$ cat src/rtl/keypad_pkg.sv
// Shared types and constants for the matrix-keypad front end.
// key_map turns a (row, column) position into the 4-bit code the adder consumes.
package keypad_pkg;

    typedef logic [3:0] key_t;

    localparam key_t KEY_NONE = 4'hF;
    localparam key_t KEY_STAR = 4'hA;
    localparam key_t KEY_HASH = 4'hB;
    localparam key_t KEY_ZERO = 4'h0;

    localparam int NUM_ROWS = 4;
    localparam int NUM_COLS = 3;

    // Rows 0-2 are the digits 1-9; row 3 is '*', '0', '#'.
    function automatic key_t key_map(input logic [1:0] r, input logic [1:0] c);
        key_t k;
        if (r != 2'd3) begin
            k = key_t'({2'b00, r} * 4'd3 + {2'b00, c} + 4'd1);
        end else begin
            case (c)
                2'd0:    k = KEY_STAR;
                2'd1:    k = KEY_ZERO;
                default: k = KEY_HASH;
            endcase
        end
        return k;
    endfunction

endpackage

$ cat src/rtl/sync_2ff.sv
// Two-flop synchronizer for slow asynchronous inputs such as keypad rows.
// Both stages reset to RST_VAL so idle (pulled-up) inputs read as inactive.
module sync_2ff #(
    parameter int               WIDTH   = 1,
    parameter logic [WIDTH-1:0] RST_VAL = '1
) (
    input  logic             clk,
    input  logic             rst,
    input  logic [WIDTH-1:0] d_i,
    output logic [WIDTH-1:0] q_o
);

    logic [WIDTH-1:0] meta_q;
    logic [WIDTH-1:0] sync_q;

    always_ff @(posedge clk or posedge rst) begin
        if (rst) begin
            meta_q <= RST_VAL;
            sync_q <= RST_VAL;
        end else begin
            meta_q <= d_i;
            sync_q <= meta_q;
        end
    end

    assign q_o = sync_q;

endmodule

$ cat src/rtl/keypad_scan.sv
// Column-scanning 4x3 keypad reader: one result per 3-column frame, debounced
// over DEBOUNCE_SCANS identical frames, with a strobe for each new key code.
module keypad_scan
    import keypad_pkg::*;
#(
    parameter int SCAN_DIV       = 27000,
    parameter int DEBOUNCE_SCANS = 4
) (
    input  logic       clk,
    input  logic       rst,
    input  logic [3:0] row,
    output logic [2:0] col,
    output logic [3:0] sample,
    output logic       key_strobe
);

    localparam int SLOT_W = (SCAN_DIV > 1) ? $clog2(SCAN_DIV) : 1;
    localparam int CNT_W  = $clog2(DEBOUNCE_SCANS + 1);

    localparam logic [SLOT_W-1:0] SLOT_LAST = SLOT_W'(SCAN_DIV - 1);
    localparam logic [CNT_W-1:0]  CNT_MAX   = CNT_W'(DEBOUNCE_SCANS);

    logic [SLOT_W-1:0] slot_q, slot_d;
    logic [1:0]        col_idx_q, col_idx_d;
    logic [1:0]        hits_q, hits_d;      // keys seen so far this frame, 2 means "two or more"
    key_t              code_q, code_d;
    key_t              cand_q, cand_d;
    logic [CNT_W-1:0]  cnt_q, cnt_d;
    key_t              sample_q, sample_d;
    logic              strobe_q, strobe_d;

    logic [3:0] row_s;
    logic       slot_last;
    logic       frame_end;
    logic [1:0] slot_hits;
    key_t       slot_code;
    logic [1:0] base_hits;
    key_t       base_code;
    logic [2:0] hit_sum;
    logic [1:0] total_hits;
    key_t       total_code;
    key_t       frame_res;

    sync_2ff #(
        .WIDTH   (NUM_ROWS),
        .RST_VAL ('1)
    ) u_row_sync (
        .clk (clk),
        .rst (rst),
        .d_i (row),
        .q_o (row_s)
    );

    assign slot_last = (slot_q == SLOT_LAST);
    assign frame_end = slot_last && (col_idx_q == 2'd2);

    // Keys found in the column currently being captured.
    always_comb begin
        slot_hits = 2'd0;
        slot_code = KEY_NONE;
        for (int r = 0; r < NUM_ROWS; r++) begin
            if (!row_s[r]) begin
                slot_code = key_map(2'(r), col_idx_q);
                if (slot_hits != 2'd2) begin
                    slot_hits = slot_hits + 2'd1;
                end
            end
        end
    end

    // Column 0 starts a fresh frame; later columns add to the running tally.
    always_comb begin
        base_hits  = (col_idx_q == 2'd0) ? 2'd0 : hits_q;
        base_code  = (col_idx_q == 2'd0) ? KEY_NONE : code_q;
        hit_sum    = {1'b0, base_hits} + {1'b0, slot_hits};
        total_hits = (hit_sum >= 3'd2) ? 2'd2 : hit_sum[1:0];
        total_code = (slot_hits != 2'd0) ? slot_code : base_code;
        frame_res  = (total_hits == 2'd1) ? total_code : KEY_NONE;
    end

    always_comb begin
        slot_d    = slot_q + SLOT_W'(1);
        col_idx_d = col_idx_q;
        hits_d    = hits_q;
        code_d    = code_q;
        cand_d    = cand_q;
        cnt_d     = cnt_q;
        sample_d  = sample_q;
        strobe_d  = 1'b0;

        if (slot_last) begin
            slot_d    = '0;
            col_idx_d = (col_idx_q == 2'd2) ? 2'd0 : col_idx_q + 2'd1;
            hits_d    = total_hits;
            code_d    = total_code;
        end

        if (frame_end) begin
            if (frame_res != cand_q) begin
                cand_d = frame_res;
                cnt_d  = CNT_W'(1);
            end else if (cnt_q != CNT_MAX) begin
                cnt_d = cnt_q + CNT_W'(1);
            end

            // Release updates sample silently; only real keys strobe.
            if ((cnt_d == CNT_MAX) && (cand_d != sample_q)) begin
                sample_d = cand_d;
                strobe_d = (cand_d != KEY_NONE);
            end
        end
    end

    always_ff @(posedge clk or posedge rst) begin
        if (rst) begin
            slot_q    <= '0;
            col_idx_q <= 2'd0;
            hits_q    <= 2'd0;
            code_q    <= KEY_NONE;
            cand_q    <= KEY_NONE;
            cnt_q     <= '0;
            sample_q  <= KEY_NONE;
            strobe_q  <= 1'b0;
        end else begin
            slot_q    <= slot_d;
            col_idx_q <= col_idx_d;
            hits_q    <= hits_d;
            code_q    <= code_d;
            cand_q    <= cand_d;
            cnt_q     <= cnt_d;
            sample_q  <= sample_d;
            strobe_q  <= strobe_d;
        end
    end

    assign col        = ~(3'b001 << col_idx_q);
    assign sample     = sample_q;
    assign key_strobe = strobe_q;

endmodule

$ cat config.mk
export PLATFORM = asap7
export DESIGN_NAME = keypad_scan
export DESIGN_NICKNAME = d
export VERILOG_FILES = /design/src/rtl/keypad_pkg.sv /design/src/rtl/sync_2ff.sv /design/src/rtl/keypad_scan.sv
export SDC_FILE = /design/constraint.sdc
export NUM_CORES = 1
export LEC_CHECK = 0
export ABC_CLOCK_PERIOD_IN_PS = 760
export BUFFER_PORTS_ARGS = -buffer_cell BUFx2_ASAP7_75t_R
export CELL_PAD_IN_SITES_DETAIL_PLACEMENT = 1
export CELL_PAD_IN_SITES_GLOBAL_PLACEMENT = 1
export CORE_MARGIN = 2
export CORE_UTILIZATION = 25
export CORNER = TC
export CTS_CLUSTER_DIAMETER = 15
export CTS_CLUSTER_SIZE = 40
export DETAILED_ROUTE_END_ITERATION = 10
export GPL_TIMING_DRIVEN = 1
export PLACE_DENSITY_LB_ADDON = 0.1
export SETUP_SLACK_MARGIN = 50.0
export SYNTH_ARGS = -nofsm -noshare
export SYNTH_HDL_FRONTEND = slang
export SYNTH_SLANG_ARGS = --single-unit
$ cat constraint.sdc
# times in ps, capacitances in fF
create_clock -name clk -period 760 [get_ports clk]
set_input_delay 76 -clock clk [delete_from_list [all_inputs] [get_ports clk]]
set_output_delay 76 -clock clk [all_outputs]
set_load 5 [all_outputs]
* Word level (Yosys, flattened, before mapping)
Index checks and enable logic that the tools add are counted.
** Cells by class
- Add/subtract/negate cells :: 12
- Magnitude comparators :: 1
- Equal/unequal tests :: 12
- Shifts and indexed selects :: 1
- Multiplexer cells :: 26
- Bitwise gates (word level) :: 1
- Reduce and logical (&&, ||, !) cells :: 5
** Operators with widths (count)
- 2-to-1 mux 4 bit :: 9
- 2-to-1 mux 2 bit :: 9
- adder 15 x 1 -> 15 bit, second input constant :: 1
- equality test 15 bit, second input constant :: 1
- 2-to-1 mux 15 bit :: 1
- 2-to-1 mux 3 bit :: 3
- adder 2 x 1 -> 2 bit, second input constant :: 4
- inequality test 4 bit :: 2
- one-hot mux 4 bit (2 select lines) :: 1
- inequality test 2 bit, second input constant :: 3
- adder 3 x 1 -> 4 bit, second input constant :: 1
- adder 3 x 2 -> 4 bit, first input constant :: 1
- adder 4 x 1 -> 4 bit, second input constant :: 1
- equality test 2 x 1 -> 1 bit, second input constant :: 2
- inequality test 4 bit, second input constant :: 1
- adder 2 x 1 -> 3 bit, second input constant :: 1
- adder 2 x 2 -> 3 bit :: 1
- adder 2 x 2 -> 3 bit, first input constant :: 1
- adder 3 x 1 -> 3 bit, second input constant :: 1
- equality test 3 bit, second input constant :: 1
- >= comparator 3 x 2 -> 1 bit, second input constant :: 1
- 2-to-1 mux 1 bit :: 3
- inequality test 3 bit, second input constant :: 1
- NOT 3 bit :: 1
- 6 further kinds :: 7
** Word-level totals
- Register bits :: 43
- Bits of input ports :: 6
- Output and inout bits :: 8
- Word-level logic and storage cells :: 68

* Depth between registers and ports, before layout
- Depth after elaboration :: 22
- Depth in mapped cells :: 12

* Cells and area by module
From an unflattened synthesis, not the netlist that was laid out.
** Second synthesis, totals
- Cell total of the unflattened synthesis :: 264
- Area, all modules :: 37.514 sq um
** By module, submodules not included
- keypad_scan :: instances 1, cells an instance 246, area an instance 33.782 sq um, sequential area each 13.268 sq um
- sync_2ff :: instances 1, cells an instance 18, area an instance 3.732 sq um, sequential area each 3.033 sq um

* Worst setup path before layout
OpenSTA, ideal clock, no wires.
- Path kind :: reg2reg
- Start :: register u_row_sync.sync_q[1], in the netlist u_row_sync.q_o[1]
- End :: register sample_q[0], in the netlist sample[0]
- Arrival time :: 353.3 ps
- Required time :: 736.1 ps
- Slack :: 382.8 ps
- Cell stages (with the launch flop) :: 12
- Path buffers :: 2
- Path through :: DFFASRHQNx1 > BUFx12f > XOR2x1 > OA211x2 > OAI21x1 > AND3x1 > BUFx6f > AND4x1 > AOI211x1 > AO211x2 > OA21x2 > AOI21x1
** On the way
- Cells in the longest elaborated chain, start to end :: 18
** Ends and longest elaborated chain
- start: declaration :: line sync_2ff.sv:14 : logic [WIDTH-1:0] sync_q;
- start signal: assignment :: line sync_2ff.sv:22 : sync_q <= meta_q;
- 2-to-1 mux 2 bit :: line keypad_scan.sv:62 : if (!row_s[r]) begin
- adder 2 x 1 -> 2 bit or inequality test 2 bit (tied branches) :: line keypad_scan.sv:65, keypad_scan.sv:64
- 2-to-1 mux 2 bit :: line keypad_scan.sv:64 : if (slot_hits != 2'd2) begin
- 2-to-1 mux 2 bit :: line keypad_scan.sv:62
- adder 2 x 1 -> 2 bit or inequality test 2 bit (tied branches) :: line keypad_scan.sv:65, keypad_scan.sv:64
- 2-to-1 mux 2 bit :: line keypad_scan.sv:64
- 2-to-1 mux 2 bit :: line keypad_scan.sv:62
- adder 2 x 2 -> 3 bit :: line keypad_scan.sv:75 : hit_sum = {1'b0, base_hits} + {1'b0, slot_hits};
- (+2 left out)
- equality test 2 x 1 -> 1 bit :: line keypad_scan.sv:78 : frame_res = (total_hits == 2'd1) ? total_code : KEY_NONE;
- 2-to-1 mux 4 bit * :: line keypad_scan.sv:78
- inequality test 4 bit :: line keypad_scan.sv:99 : if (frame_res != cand_q) begin
- 2-to-1 mux 4 bit or 2-to-1 mux 3 bit (tied branches) :: line keypad_scan.sv:99
- 2-to-1 mux 4 bit or 2-to-1 mux 3 bit (tied branches) :: line keypad_scan.sv:98 : if (frame_end) begin
- inequality test 4 bit or equality test 3 bit (tied branches) :: line keypad_scan.sv:107 : if ((cnt_d == CNT_MAX) && (cand_d != sample_q)) begin
- logical AND 1 bit :: line keypad_scan.sv:107
- AND reduction 2 bit (no line)
- end signal: assignment :: line keypad_scan.sv:131 : sample_q <= sample_d;
- end: declaration :: line keypad_scan.sv:29 : key_t sample_q, sample_d;
Mark *: on every way between the ends. The rest lies on a longest branch, timed or not. The select of a mux whose other input is x is not followed.
A chain may end at the register's enable or synchronous reset.

* Final worst setup path
- Start :: register u_row_sync.sync_q[2], in the netlist u_row_sync.q_o[2]
- End :: register strobe_q, in the netlist key_strobe
** On the way
- Cells in the longest elaborated chain, start to end :: 16
** Ends and longest elaborated chain
- 2-to-1 mux 2 bit :: line keypad_scan.sv:62
- adder 2 x 1 -> 2 bit or inequality test 2 bit (tied branches) :: line keypad_scan.sv:65, keypad_scan.sv:64
- 2-to-1 mux 2 bit :: line keypad_scan.sv:64
- 2-to-1 mux 2 bit :: line keypad_scan.sv:62
- adder 2 x 2 -> 3 bit :: line keypad_scan.sv:75
- >= comparator 3 x 2 -> 1 bit :: line keypad_scan.sv:76 : total_hits = (hit_sum >= 3'd2) ? 2'd2 : hit_sum[1:0];
- 2-to-1 mux 2 bit :: line keypad_scan.sv:76
- equality test 2 x 1 -> 1 bit :: line keypad_scan.sv:78
- 2-to-1 mux 4 bit * :: line keypad_scan.sv:78
- inequality test 4 bit :: line keypad_scan.sv:99
- 2-to-1 mux 4 bit or 2-to-1 mux 3 bit (tied branches) :: line keypad_scan.sv:99
- 2-to-1 mux 4 bit or 2-to-1 mux 3 bit (tied branches) :: line keypad_scan.sv:98
- inequality test 4 bit or equality test 3 bit (tied branches) :: line keypad_scan.sv:107
- logical AND 1 bit :: line keypad_scan.sv:107
- 2-to-1 mux 1 bit * :: line keypad_scan.sv:107
- 2-to-1 mux 1 bit * :: line keypad_scan.sv:98
- net strobe_d :: line keypad_scan.sv:30 : logic strobe_q, strobe_d;
- end signal: assignment :: line keypad_scan.sv:132 : strobe_q <= strobe_d;
- end: declaration :: line keypad_scan.sv:30
The timed path passes the listed nets; every way through them passes the cells marked *. The select of a mux whose other input is x is not followed.

==> impl_metrics.toml <==
[timing]
fmaxAchievable_ghz = 2.24
grt_setup_unrepaired = "no"
finalClockSkew_ps = 4.99
tightest_slew_ps = 229
tns_ps = 0
finalSetupViolations = 0
report.final.hold_viol_count = 0
maxSlewViolCount = 0
final.period_utilization_pct = 58.7
hold-worst-slack_ps = 11.4
max_slew_margin_pct = 28.4
timing.final.crit_period_ps = 446

[worst_hold_path]
worst_hold_path_type = "in -> reg"
hold_depth = 1

[clocking]
cts_sink_count = 43
post_cts_hold_buffer_count = 0
root_buffer = "BUFx4_ASAP7_75t_R"
clock_tree.htree_level_count = 2
post_cts.repair.setup_buffers = 0
cts_inserted_buffers = 5
ctsResizeCount = 0
max-clock-path-buffers = 2
tritoncts = "built"
clkTransAtPathRegs_ps = 29
worst_skew_pair.late_latency_ps = 60

[setup_path]
crit_fanout = 11
crit_path_start_kind = "flop"
worst-endpoint-arrival_ps = 489
criticalPathCategory = "reg -> reg"
required_time_of_the_critical_path_ps = 803
rr_worst_depth = 9
cp-end-kind = "flop"

[die]
design.portCount = 14
chipHeight_microns = 16.1
initial_utilization_pct = 25.6
core-area_sq_um = 142
fp.dieW_microns = 16.1
number_of_placement_rows = 44
die-area_sq_um = 258

[global_routing]
grt_pass1_vias = 2210
maximum_number_of_pins_on_one_net_before_global_route_repair = 44
grt_first_pass_wirelength_mm = 1.18
globalRouteOverflowTotal = 0
groute.usage.overall_pct = 3.56

[power_and_ir_drop]
pwr_density_cell_nw_per_um2 = 2300
total_leakage_power_nw = 30.6
peakVddDrop_v = 0.000901

[synth]
synth_area_per_cell_sq_um = 0.153
proportion_of_synthesized_flip_flops_having_asynchronous_set_or_reset_pct = 100
synthCells = 239
synthesis.yosys.warnings = 1
synth-seq-cells = 43
register_area_share_after_synthesis_pct = 44.7
dominant_synthesized_flop_cell = "DFFASRHQNx1_ASAP7_75t_R"
synthesis.area_sq_um = 36.5
synthDistinctLibCells = 41

[placement]
place_congestion = 0.507
placement.io_buffers = 13
hpwlAfterDp_microns = 526

[routing]
drtAntennaViolNets = 0
drcViolationCount = 0
post_drt_via_cell_ratio = 5.92
vias = 2268
drtIter0Drc = 78
drt_pass1_iterations = 2
wl_microns = 733
detail_route.wl_per_cell_microns = 1.91

[layout]
layout-area-overhead-vs-synth_pct = 14.6
final_cell_mix = "43 x DFFASRHQNx1_ASAP7_75t_R, 43 x TIEHIx1_ASAP7_75t_R, 25 x INVx1_ASAP7_75t_R"
post_route_cells_drive_above_1_share_pct = 30.5
fill_cells = 758
final_nets = 300
diodes = 0

[run_status]
status = "completed"

[run]
maxCapViolCount = 0
layout make-up:
| cell class | instances | area [sq um] | area share [%] |
|---|---|---|---|
| flip-flops and latches | 43 | 16.3 | 39.0 |
| inverters | 28 | 1.31 | 3.14 |
| repair buffers | 13 | 0.948 | 2.27 |
| clock buffers | 6 | 0.714 | 1.71 |
| tie cells | 43 | 1.88 | 4.50 |
| clock inverters | 2 | 0.175 | 0.419 |
| multi-input cells | 160 | 17.9 | 42.8 |
| well taps | 88 | 2.57 | 6.14 |
cell families (layout without fill, tap and decap cells):
family	Yosys count	in the layout	share of synthesized area [%]
compound gates	60	60	19.5
xor+xnor	14	14	6.20
buf+inv	35	49	6.12
flops	43	43	44.7
other cells	1	43	0.120
simple gates	86	86	23.4
cells in the mapped netlist, types with 8 or more instances:
cell                     instances  area (sq um)
DFFASRHQNx1_ASAP7_75t_R         43          16.3
INVx1_ASAP7_75t_R               26          1.14
AND2x2_ASAP7_75t_R              15          1.31
AO21x1_ASAP7_75t_R              13          1.14
AOI21x1_ASAP7_75t_R             11          1.28
OR3x1_ASAP7_75t_R               11         0.962
NAND2x1_ASAP7_75t_R             10         0.875
OA21x2_ASAP7_75t_R              10          1.02
AND3x1_ASAP7_75t_R               9         0.787
OAI21x1_ASAP7_75t_R              9          1.05
OR2x2_ASAP7_75t_R                8         0.700
OR4x1_ASAP7_75t_R                8         0.816
XNOR2x2_ASAP7_75t_R              8          1.28
power by group:
part | leakage, nW | switching (mW) | internal, mW
Combinational | 23.0 | 0.00672 | 0.00339
Clock | 1.11 | 0.0247 | 0.0188
Sequential | 6.57 | 0.00130 | 0.0410
Total | 30.6 | 0.0327 | 0.0632
stage by stage:
stage	instances	area, sq um	power [mW]	util, %	setup WS (ps)
3_5_place_dp	375	40.9	0.0538	28.7	318
6_report	383	41.8	0.0960	29.3	314
2_1_floorplan	281	38.3	0.0530	-	383
4_1_cts	383	41.8	0.0980	29.3	315
3_3_place_gp	375	40.9	0.0539	28.7	323
5_1_grt	383	41.8	0.100	29.3	298
registers in the layout (all words and copies together), names as in the netlist, 2 cells and up:
name / flops
u_row_sync.meta_q: 4
code_q: 4
cnt_q: 3
u_row_sync.q_o: 4
col_idx_q: 2
sample: 4
slot_q: 15
cand_q: 4
hits_q: 2
path summary, 6_finish.rpt:
kind / startpoint / endpoint / slack [ps]
min in group asynchronous: rst / slot_q[11] / 62
max in group asynchronous: rst / sample[2] / 593
max reg2reg: u_row_sync.q_o[2] / key_strobe / 314
max: u_row_sync.q_o[2] / key_strobe / 314
min reg2reg: u_row_sync.meta_q[0] / u_row_sync.q_o[0] / 45
min: row[0] / u_row_sync.meta_q[0] / 11
metal layers:
layer / GRT usage [%] / vias up / routed length (microns)
M7: 0 / - / 0
M6: 0 / 0 / 0
M5: 1.05 / 0 / 19
M4: 1.26 / 16 / 28
M3: 6.95 / 46 / 355
M2: 8.02 / 1328 / 329
M1: - / 878 / -
worst max-delay path: stages, from the launching register on:
cell and delay, ps:
DFFASRHQNx1_ASAP7_75t_R 111, XOR2x1_ASAP7_75t_R 41, OA211x2_ASAP7_75t_R 38, OAI21x1_ASAP7_75t_R 29, AND3x1_ASAP7_75t_R 61, AND4x1_ASAP7_75t_R 44
AOI211x1_ASAP7_75t_R 13, AO211x2_ASAP7_75t_R 41, NOR2x2_ASAP7_75t_R 24, AND2x4_ASAP7_75t_R 22
Power figures use the tool's default switching activity.
